<file path="src/rtl/la_varb2_pkg.sv">
// la_varb2_pkg: shared state and source encodings for the la_varb2 arbiter.
package la_varb2_pkg;

  // Packet-lock FSM states (only used when LA_VARB2_LOCK_EN is defined)
  typedef enum logic [1:0] {
    ST_IDLE  = 2'd0,
    ST_LOCK0 = 2'd1,
    ST_LOCK1 = 2'd2
  } state_t;

  // One-hot source / grant encodings
  localparam logic [1:0] SRC_IN0 = 2'b01;
  localparam logic [1:0] SRC_IN1 = 2'b10;

endpackage

</file>
<file path="src/rtl/la_varb2_mux.sv">
// la_varb2_mux: two-input one-hot vector mux, out = sel0?in0 : sel1?in1 : 0.
// PROP names the cell flavour; "DEFAULT" uses a plain vector AND-OR,
// anything else uses a per-bit gate form that a library mapping can bind to.
module la_varb2_mux #(
  parameter int N    = 1,
  parameter     PROP = "DEFAULT"
) (
  input  logic [N-1:0] in0,
  input  logic [N-1:0] in1,
  input  logic         sel0,
  input  logic         sel1,
  output logic [N-1:0] out
);

  if (PROP == "DEFAULT") begin : g_generic
    assign out = ({N{sel0}} & in0) | ({N{sel1}} & in1);
  end else begin : g_bitwise
    for (genvar b = 0; b < N; b++) begin : g_bit
      assign out[b] = (sel0 & in0[b]) | (sel1 & in1[b]);
    end
  end

endmodule

</file>
<file path="src/rtl/la_varb2.sv">
// la_varb2: two-requester round-robin arbiter with a one-entry registered
// output stage. Define LA_VARB2_LOCK_EN to hold the grant for a whole packet
// (until a beat with last=1); otherwise every beat is treated as last.
module la_varb2
  import la_varb2_pkg::*;
#(
  parameter int N    = 1,
  parameter     PROP = "DEFAULT"
) (
  input  logic         clk,
  input  logic         rst,
  input  logic         in0_valid,
  input  logic [N-1:0] in0_data,
  input  logic         in0_last,
  output logic         in0_ready,
  input  logic         in1_valid,
  input  logic [N-1:0] in1_data,
  input  logic         in1_last,
  output logic         in1_ready,
  output logic         sel0,
  output logic         sel1,
  output logic         out_valid,
  output logic [N-1:0] out_data,
  output logic [1:0]   out_src,
  input  logic         out_ready
);

  logic         r_out_valid;
  logic [N-1:0] r_out_data;
  logic [1:0]   r_out_src;
  logic         r_ptr;        // 1 = in1 favoured on a tie

  logic [1:0]   w_valid;
  logic [1:0]   w_grant_arb;
  logic [1:0]   w_grant;
  logic         w_space;
  logic         w_xfer;
  logic [N-1:0] w_mux;

  assign w_valid = {in1_valid, in0_valid};
  assign w_space = ~r_out_valid | out_ready;

  // Round-robin choice among the currently valid requesters
  always_comb begin
    w_grant_arb = '0;
    if (&w_valid) w_grant_arb = r_ptr ? SRC_IN1 : SRC_IN0;
    else          w_grant_arb = w_valid;
  end

`ifdef LA_VARB2_LOCK_EN
  state_t r_state;
  logic   w_last;

  // Locked owner overrides the arbiter, even when it has no beat this cycle
  always_comb begin
    w_grant = '0;
    if (!rst) begin
      unique case (r_state)
        ST_LOCK0: w_grant = SRC_IN0;
        ST_LOCK1: w_grant = SRC_IN1;
        default:  w_grant = w_grant_arb;
      endcase
    end
  end

  assign w_last = (w_grant[0] & in0_last) | (w_grant[1] & in1_last);

  // Packet-lock FSM; pointer rotates only when a packet completes
  always_ff @(posedge clk) begin
    if (rst) begin
      r_state <= ST_IDLE;
      r_ptr   <= 1'b0;
    end else if (w_xfer) begin
      if (w_last) begin
        r_state <= ST_IDLE;
        r_ptr   <= w_grant[0];
      end else begin
        r_state <= w_grant[0] ? ST_LOCK0 : ST_LOCK1;
      end
    end
  end
`else
  logic w_unused_last;
  assign w_unused_last = in0_last ^ in1_last;

  // Plain arbitration, grant suppressed during reset
  always_comb begin
    w_grant = '0;
    if (!rst) w_grant = w_grant_arb;
  end

  // Last winner drops to lowest priority after every transfer
  always_ff @(posedge clk) begin
    if (rst)         r_ptr <= 1'b0;
    else if (w_xfer) r_ptr <= w_grant[0];
  end
`endif

  assign w_xfer    = (|(w_grant & w_valid)) & w_space;
  assign sel0      = w_grant[0];
  assign sel1      = w_grant[1];
  assign in0_ready = w_grant[0] & w_space;
  assign in1_ready = w_grant[1] & w_space;

  la_varb2_mux #(
    .N    (N),
    .PROP (PROP)
  ) u_mux (
    .in0  (in0_data),
    .in1  (in1_data),
    .sel0 (w_grant[0]),
    .sel1 (w_grant[1]),
    .out  (w_mux)
  );

  // One-entry output register: fill on transfer, empty when drained
  always_ff @(posedge clk) begin
    if (rst) begin
      r_out_valid <= 1'b0;
      r_out_data  <= '0;
      r_out_src   <= '0;
    end else if (w_xfer) begin
      r_out_valid <= 1'b1;
      r_out_data  <= w_mux;
      r_out_src   <= w_grant;
    end else if (out_ready) begin
      r_out_valid <= 1'b0;
    end
  end

  assign out_valid = r_out_valid;
  assign out_data  = r_out_data;
  assign out_src   = r_out_src;

endmodule

</file>
<file path="config.mk">
export PLATFORM = ihp-sg13g2
export DESIGN_NAME = la_varb2
export DESIGN_NICKNAME = d
export VERILOG_FILES = /design/src/rtl/la_varb2_pkg.sv /design/src/rtl/la_varb2_mux.sv /design/src/rtl/la_varb2.sv
export SDC_FILE = /design/constraint.sdc
export NUM_CORES = 1
export LEC_CHECK = 0
export ABC_CLOCK_PERIOD_IN_PS = 800
export BUFFER_PORTS_ARGS = -buffer_cell sg13g2_buf_2
export CORE_AREA = 18 18 81 84
export CTS_CLUSTER_SIZE = 6
export DETAILED_ROUTE_END_ITERATION = 6
export DIE_AREA = 0 0 99 102
export GPL_TIMING_DRIVEN = 0
export RECOVER_POWER = 25
export SETUP_SLACK_MARGIN = 0.5
export SKIP_CTS_REPAIR_TIMING = 1
export SYNTH_ARGS = -nofsm -noshare
export SYNTH_HDL_FRONTEND = slang
export SYNTH_SLANG_ARGS = --single-unit
</file>
<file path="constraint.sdc">
create_clock -name clk -period 0.8 [get_ports clk]
set_input_delay 0.08 -clock clk [delete_from_list [all_inputs] [get_ports clk]]
set_output_delay 0.08 -clock clk [all_outputs]
set_load 0.005 [all_outputs]
</file>
==> impl_metrics.csv, run 1 <==
group,metric,value,unit
critical_path,r2r_cells,4,
clock_network,cts-root-buf,"buf_2",
logic_synthesis,avgSynthCellArea,14.81,µm²
critical_path,path_depth,4,
clock_network,clkTransAtPathRegs,0.04,ns
cells_and_area,final_layout_size_suffix_gt1_share,49.09,%
logic_synthesis,syn-cell-area,459.0,µm²
job,max_cap_viol_count,0,
critical_path,cp_data_arrival_time,0.70,ns
critical_path,crit_path_max_fanout,4,
floorplan,die_y,102,µm
placed_design,globalplace.congestion,0.4702,
placed_design,io_buffers,14,
critical_path,cp.required,0.72,ns
clock_network,insertion_delay,0.14,ns
route,wl_metal3,621,µm
run_status,status,"complete, no violations",
floorplan,start_util,11.45,%
cells_and_area,final_cell_mix,"buf_2 (16), buf_1 (6), nor2_1 (4), tiehi (4)",
floorplan,ios,17,
global_route,grt_pass1_vias,268,
critical_path,cp_slowest_stage_delay,0.20,ns
sta,finalSetupTns,0,ns
route,ant_nets,0,
global_route,antenna_found_initial,0,
cells_and_area,antenna_cells,0,
global_route,grt_usage,1.773,%
worst_hold_path,hp-class,"in -> reg",
sta,worstMarginPinSlew,0.1291,ns
placed_design,dp_hpwl,986.2,µm
route,dr_wl_metal4,6,µm
power_and_ir_drop,cellLeakagePower,206.5,nW
route,wl_per_cell,22.80,µm
sta,post-route-min-period,0.7844,ns
route,drt-pass1-iter-count,3,
critical_path,critPathLaunchType,"register",
power_and_ir_drop,ir_worst_vdd,968.6,µV
critical_path,end_kind,"output pin",
critical_path,cp_slowest_cell,"dfrbpq_2",
sta,fmax,1.275,GHz
critical_path,crit_type,"reg -> out",
logic_synthesis,yosysWarningCount,1,
sta,finalClockSkew,0.008366,ns
logic_synthesis,synth.distinct_cells,18,
sta,hold_viol_final,0,
worst_hold_path,holdPathStages,2,
route,post_drt_via_cell_ratio,4.873,
floorplan,fp.dieW,99,µm
sta,final_max_slew_viol_count,0,
critical_path,worst-path-buf-inv,1,
cells_and_area,final_common_cell,"buf_2",
cells_and_area,final_nets,65,
sta,rsz0062_at_grt,"yes",
sta,relSlewSlack,94.85,%
power_and_ir_drop,p_per_area,768.1,mW/mm²
logic_synthesis,seq_area_frac_synth,42.69,%
critical_path,path_delay_family,"simple AND/OR/NAND/NOR gates",
route,totalWireLength,1.254,mm
logic_synthesis,ys_seq_elements,4,
floorplan,die_area,0.01010,mm²
global_route,grt_overflow,0,
power_and_ir_drop,total_power,0.0005324,W
cells_and_area,area_growth,50.99,%
floorplan,core,0.004010,mm²
sta,drv_fanout,0,
sta,setup_viol,0,
floorplan,taps,0,
global_route,grt_pass1_wl,1.677,mm
clock_network,cts_sinks,4,
route,drc,0,
clock_network,cts_tree,"done",
clock_network,clockBufferDepth,2,
clock_network,numCtsBuffers,3,
route,drtIter0Drc,19,
clock_network,htree_levels,1,
sta,fin_crit_sh,98.05,%
floorplan,rows,17,
route,num_vias,268,
critical_path,worstPathCellList,"nand2b_2, nand3_1, nor2_1, buf_2",
logic_synthesis,syn_inst,31,
sta,holdWs,0.1233,ns
route,drt-metal2-wl,626,µm
global_route,grt_max_degree,9,
==> worst paths after layout <==
check | from | end | slack, ns
worst min register to register | out_data | out_data | 0.30
worst min-delay path | rst | out_src[1] | 0.12
worst max-delay path | out_src[0] | in1_ready | 0.02
worst max register to register | out_src[0] | out_data | 0.10
==> synth_stat cells (all sizes together) <==
| master | count | area, µm² |
|---|---|---|
| a21oi | 4 | 36.29 |
| nor2b | 2 | 21.77 |
| and2 | 1 | 9.072 |
| nand3 | 1 | 9.072 |
| nor2 | 5 | 36.29 |
| dfrbpq | 4 | 196.0 |
| inv | 2 | 10.89 |
| nor4 | 2 | 43.55 |
| and4 | 1 | 14.52 |
| o21ai | 1 | 9.072 |
| tiehi | 1 | 7.258 |
| nand2 | 1 | 7.258 |
| or2 | 1 | 9.072 |
| nor3 | 1 | 9.072 |
| buf | 1 | 7.258 |
| nand2b | 3 | 32.66 |
==> per-stage QoR <==
step	std cells	area, µm²	setup WS, ns	utilization, %
5_1_grt	55	693.1	-0.06402	17.29
3_5_place_dp	48	609.6	0.1233	15.20
4_1_cts	52	644.1	-0.05178	16.06
6_report	55	693.1	0.01564	17.29
2_1_floorplan	34	482.6	0.1922	-
3_3_place_gp	48	609.6	0.1240	15.20
==> power breakdown <==
group | switching, W | internal, W
combinational | 0.0000429 | 0.0000478
clock | 0.0000594 | 0.0000873
sequential | 0.00000617 | 0.000289
==> sequential cells by signal, indices dropped and copies added, names as in the netlist <==
register and flops:
out_data 1, out_src 2, out_valid 1
==> per-layer routing <==
metal	track usage [%]	part of all wire, %	vias up
Metal3	3.122	50	2
Metal5	0	0	-
Metal1	-	-	149
Metal4	0	0.48	0
Metal2	4.043	50	117
==> area by class of cell <==
class,instances,area [µm²]
inverters,2,10.89
multi-input cells,23,266.7
tie cells,4,29.03
flip-flops and latches,4,197.8
clock buffers,4,34.47
fillers,312,3317
plain buffers,1,7.258
repair buffers,17,147.0
==> kinds of logic (layout without fill, tap and decap cells) <==
family                 count (synthesis)  in the layout  synth area share, %
and+or+nand+nor                       18             18                41.90
AOI/OAI and AO/OA                      5              5                9.881
DFF                                    4              4                42.69
buffers and inverters                  3             24                3.953
other                                  1              4                1.581
Power figures use the tool's default switching activity.
==> run 2: changes to the inputs <==
- PLACE_DENSITY_LB_ADDON: not set -> 0.2
==> run 2 against run 1 <==
Effect of this change:
- final area increased by 9.2%
- via count is 4.9% higher
- critical endpoint is now in0_ready
- non-clock buffer count grew 6
- count of clock-buffer cells in the layout is the same
- sequential power hardly changed
- setup slack gained 0.0060 ns
- cell count grew 11%
- global-route usage grew 0.13 points
- register-to-register slack hardly changed
- maximum frequency grew 0.77%
- critical path depth is the same
==> impl_metrics.csv, run 2 (synthesis results as in run 1) <==
group,metric,value,unit
clock_network,cts_tree,"done",
sta,setup_viol,0,
route,drc,0,
critical_path,crit_type,"reg -> out",
sta,holdWs,0.1356,ns
route,ant_nets,0,
route,drtIter0Drc,11,
power_and_ir_drop,ir_worst_vdd,11380,µV
cells_and_area,area_growth,64.82,%
sta,drv_fanout,0,
cells_and_area,layout.filler_cells,314,
clock_network,cts-root-buf,"buf_2",
worst_hold_path,hp-class,"in -> reg",
placed_design,place_area,609.6,µm²
floorplan,rows,17,
cells_and_area,instances_no_fill,61,
route,wl_per_cell,19.85,µm
floorplan,start_util,11.45,%
run_status,status,"complete, no violations",
floorplan,fp.dieW,99,µm
cells_and_area,post-route-util,18.87,%
floorplan,die_area,0.01010,mm²
global_route,antenna_found_initial,0,
route,totalWireLength,1.211,mm
cells_and_area,final_cell_mix,"buf_2 (16), buf_1 (11), tiehi (4)",
job,max_cap_viol_count,0,
sta,hold_viol_final,0,
clock_network,clockBufferDepth,2,
floorplan,taps,0,
cells_and_area,largest_reg_flops,2,
route,num_vias,281,
floorplan,die_y,102,µm
global_route,grt_max_degree,9,
cells_and_area,final_layout_size_suffix_gt1_share,49.18,%
clock_network,numCtsBuffers,3,
sta,fin_crit_sh,97.30,%
cells_and_area,final_common_cell,"buf_2",
clock_network,insertion_delay,0.14,ns
sta,post-route-min-period,0.7784,ns
cells_and_area,finish.instance_area,756.6,µm²
critical_path,critPathLaunchType,"register",
sta,relSlewSlack,94.95,%
cells_and_area,final_nets,71,
clock_network,htree_levels,1,
global_route,grt_usage,1.898,%
sta,fmax,1.285,GHz
route,drt-pass1-iter-count,4,
power_and_ir_drop,p_per_area,719.8,mW/mm²
sta,final_max_slew_viol_count,0,
placed_design,post-place-cells,48,
sta,finalClockSkew,0.005369,ns
placed_design,globalplace.congestion,0.4854,
placed_design,io_buffers,14,
cells_and_area,antenna_cells,0,
sta,rsz0062_at_grt,"yes",
sta,worstMarginPinSlew,0.1266,ns
floorplan,core,0.004010,mm²
critical_path,crit_path_max_fanout,3,
global_route,grt_pass1_wl,1.828,mm
clock_network,cts_sinks,4,
floorplan,ios,17,
power_and_ir_drop,cellLeakagePower,202.4,nW
route,post_drt_via_cell_ratio,4.607,
critical_path,cp_data_arrival_time,0.70,ns
power_and_ir_drop,total_power,0.0005446,W
clock_network,clkTransAtPathRegs,0.03,ns
global_route,grt_pass1_vias,280,
critical_path,end_kind,"output pin",
critical_path,cp.required,0.72,ns
global_route,grt_overflow,0,
[run 2: through the flow]
step	TNS [ns]	setup WS, ns
after floorplan	0	0.1922
after global placement	0	0.1211
after detailed placement	0	0.09657
after CTS	-0.08262	-0.06769
after global routing	-0.1463	-0.05587
final	0	0.02162
[run 2: critical path: stages (launching register included)]
cell	delay (ns)
dfrbpq_2	0.19
and2_2	0.09
nand2b_1	0.11
nor3_2	0.08
buf_2	0.09
[run 2: layout make-up]
type / instances / area (µm²) / share of cell area [%]
buffer: 1 / 7.258 / 0.9592
clock buffer: 4 / 34.47 / 4.556
inverter: 2 / 10.89 / 1.439
multi-input combinational: 23 / 268.5 / 35.49
sequential: 4 / 199.6 / 26.38
tie: 4 / 29.03 / 3.837
timing repair buffer: 23 / 206.8 / 27.34
[run 2: path summary, 6_finish.rpt]
kind / slack [ns] / cells after the start / startpoint / to
min: 0.14 / 2 / rst / out_valid
max reg2reg: 0.11 / 4 / out_valid / out_src[1]
max: 0.02 / 4 / out_src[0] / in0_ready
min reg2reg: 0.32 / 2 / out_src[1] / out_src[1]
[run 2: power breakdown]
group / switching, W / internal [W]
Combinational: 0.0000457 / 0.0000604
Clock: 0.0000540 / 0.0000872
Sequential: 0.00000694 / 0.000290
Total: 0.000107 / 0.000438
[run 2: metal layers]
metal / GRT usage (%) / routed length [µm]
Metal3: 3.753 / 624
Metal5: 0 / 0
Metal2: 3.808 / 579
Metal4: 0 / 7
==> run 3: changes to the inputs <==
- ABC_CLOCK_PERIOD_IN_PS: 800 -> 1000
- REMOVE_ABC_BUFFERS: not set -> 1
- clock period: 0.8 -> 1 ns (I/O delays scaled with it)
==> run 3 against run 2 <==
Effect of this change:
- clock power is 32% lower
- hold slack better by 0.024 ns
- core utilization is 1.0 points lower
- setup slack better by 0.19 ns
- first-iteration DRC count is 18% lower
==> impl_metrics.csv, run 3 (synthesis results as in run 1) <==
group,metric,value,unit
critical_path,crit_path_max_fanout,4,
floorplan,fp.dieW,99,µm
global_route,grt_usage,1.846,%
worst_hold_path,hp-class,"in -> reg",
sta,final_max_slew_viol_count,0,
power_and_ir_drop,ir_worst_vdd,3211,µV
clock_network,clockBufferDepth,2,
critical_path,end_kind,"output pin",
cells_and_area,instances_no_fill,57,
route,drtIter0Drc,9,
cells_and_area,antenna_cells,0,
global_route,grt_pass1_wl,1.800,mm
placed_design,io_buffers,14,
critical_path,cp_slowest_cell,"dfrbpq_2",
floorplan,start_util,11.45,%
sta,setup_viol,0,
sta,drv_fanout,0,
clock_network,numCtsBuffers,3,
sta,relSlewSlack,94.64,%
sta,fin_crit_sh,79.29,%
clock_network,cts_sinks,4,
job,max_cap_viol_count,0,
floorplan,rows,17,
placed_design,globalplace.congestion,0.4951,
sta,hold_viol_final,0,
placed_design,post-place-cells,47,
clock_network,insertion_delay,0.13,ns
route,post_drt_via_cell_ratio,4.667,
global_route,grt_max_degree,9,
critical_path,cp_slowest_stage_delay,0.19,ns
critical_path,cp.required,0.90,ns
cells_and_area,multi_input_area,257.6,µm²
route,wl_per_cell,20.23,µm
power_and_ir_drop,power_switching,0.00007685,W
global_route,grt_pass1_vias,296,
placed_design,pre_cts_slack,0.2731,ns
critical_path,worstPathCellList,"nand2b_2, nand3_1, nor2_1, buf_2",
cells_and_area,post-route-util,17.83,%
critical_path,r2r_cells,4,
route,totalWireLength,1.153,mm
sta,worstMarginPinSlew,0.1345,ns
clock_network,cts-root-buf,"buf_2",
worst_hold_path,holdPathStages,2,
sta,finalSetupTns,0,ns
route,drc,0,
critical_path,path_depth,4,
floorplan,die_area,0.01010,mm²
cells_and_area,layout.filler_cells,304,
clock_network,htree_levels,1,
route,ant_nets,0,
cells_and_area,final_cell_mix,"buf_2 (16), buf_1 (7), nor2_1 (5)",
sta,finalClockSkew,0.002593,ns
floorplan,core,0.004010,mm²
power_and_ir_drop,seq_power_share,57.4,%
global_route,antenna_found_initial,0,
route,num_vias,266,
cells_and_area,largest_reg_flops,2,
floorplan,die_y,102,µm
clock_network,clkTransAtPathRegs,0.03,ns
sta,holdWs,0.1593,ns
critical_path,worst-path-buf-inv,1,
cells_and_area,final_common_cell,"buf_2",
critical_path,r2r_setup_slack,0.29,ns
floorplan,taps,0,
sta,fmax,1.261,GHz
power_and_ir_drop,intPower,0.0003353,W
power_and_ir_drop,comb_power_share,19.2,%
power_and_ir_drop,swShare,18.64,%
power_and_ir_drop,p_clk_share,23.4,%
sta,finalWorstSetupSlack,0.2071,ns
global_route,grt_overflow,0,
cells_and_area,ff_latch_area,197.8,µm²
critical_path,cp_data_arrival_time,0.69,ns
power_and_ir_drop,p_per_area,576.8,mW/mm²
run_status,status,"complete, no violations",
cells_and_area,final_layout_size_suffix_gt1_share,45.61,%
critical_path,critPathLaunchType,"register",
critical_path,crit_type,"reg -> out",
power_and_ir_drop,cellLeakagePower,207.2,nW
critical_path,path_delay_family,"simple AND/OR/NAND/NOR gates",
cells_and_area,final_nets,68,
clock_network,cts_tree,"done",
cells_and_area,area_growth,55.73,%
sta,rsz0062_at_grt,"yes",
route,drt-pass1-iter-count,2,
floorplan,ios,17,
sta,post-route-min-period,0.7929,ns
==> run 3: cell types whose count changed in the layout (fill, tap and decap cells not counted), sizes merged <==
cell and change:
buf -4
==> run 3: worst register-to-register path, stage delays in order, from the launching register on <==
cell and delay [ns]:
dfrbpq_1 0.20, nor2b_2 0.16, buf_1 0.10, o21ai_1 0.06
a21oi_1 0.08
==> run 3: cell type report <==
cell class / count / area share, %
Timing Repair Buffer: 21 / 26.90
Sequential cell: 4 / 27.67
Multi-Input combinational cell: 23 / 36.04
Tie cell: 4 / 4.061
Clock buffer: 3 / 3.807
Inverter: 2 / 1.523
==> run 3: routing by layer <==
metal	global-route usage (%)	wire, µm	share of wire (%)	vias up
Metal1	-	-	-	154
Metal2	3.479	537	47	110
Metal3	3.828	610	53	2
Metal4	0	5	0.43	0
Metal5	0	0	0	-
==> run 3: path summary, 6_finish.rpt <==
check | from | endpoint
worst min register to register | out_src[0] | out_src[0]
worst min-delay path | rst | out_src[1]
worst max-delay path | out_src[0] | in1_ready
worst max register to register | out_valid | out_src[1]
==> run 3: per-stage QoR <==
stage               cell area [µm²]  total power, W
global route                  714.9       0.0004397
finish                        714.9       0.0004124
detailed placement            600.6       0.0003018
floorplan                     473.6       0.0002669
global placement              600.6       0.0003015
CTS                           627.8       0.0004003
==> run 3: power by group through the flow <==
| stage | Sequential [W] | Combinational, W | Clock [W] |
|---|---|---|---|
| 2_1_floorplan | 0.000237 | 0.0000303 | 0 |
| 3_3_place_gp | 0.000237 | 0.0000647 | 0 |
| 3_5_place_dp | 0.000237 | 0.0000646 | 0 |
| 4_1_cts | 0.000235 | 0.0000649 | 0.0000999 |
| 5_1_grt | 0.000238 | 0.0000899 | 0.000112 |
| 6_report | 0.000237 | 0.0000792 | 0.0000965 |
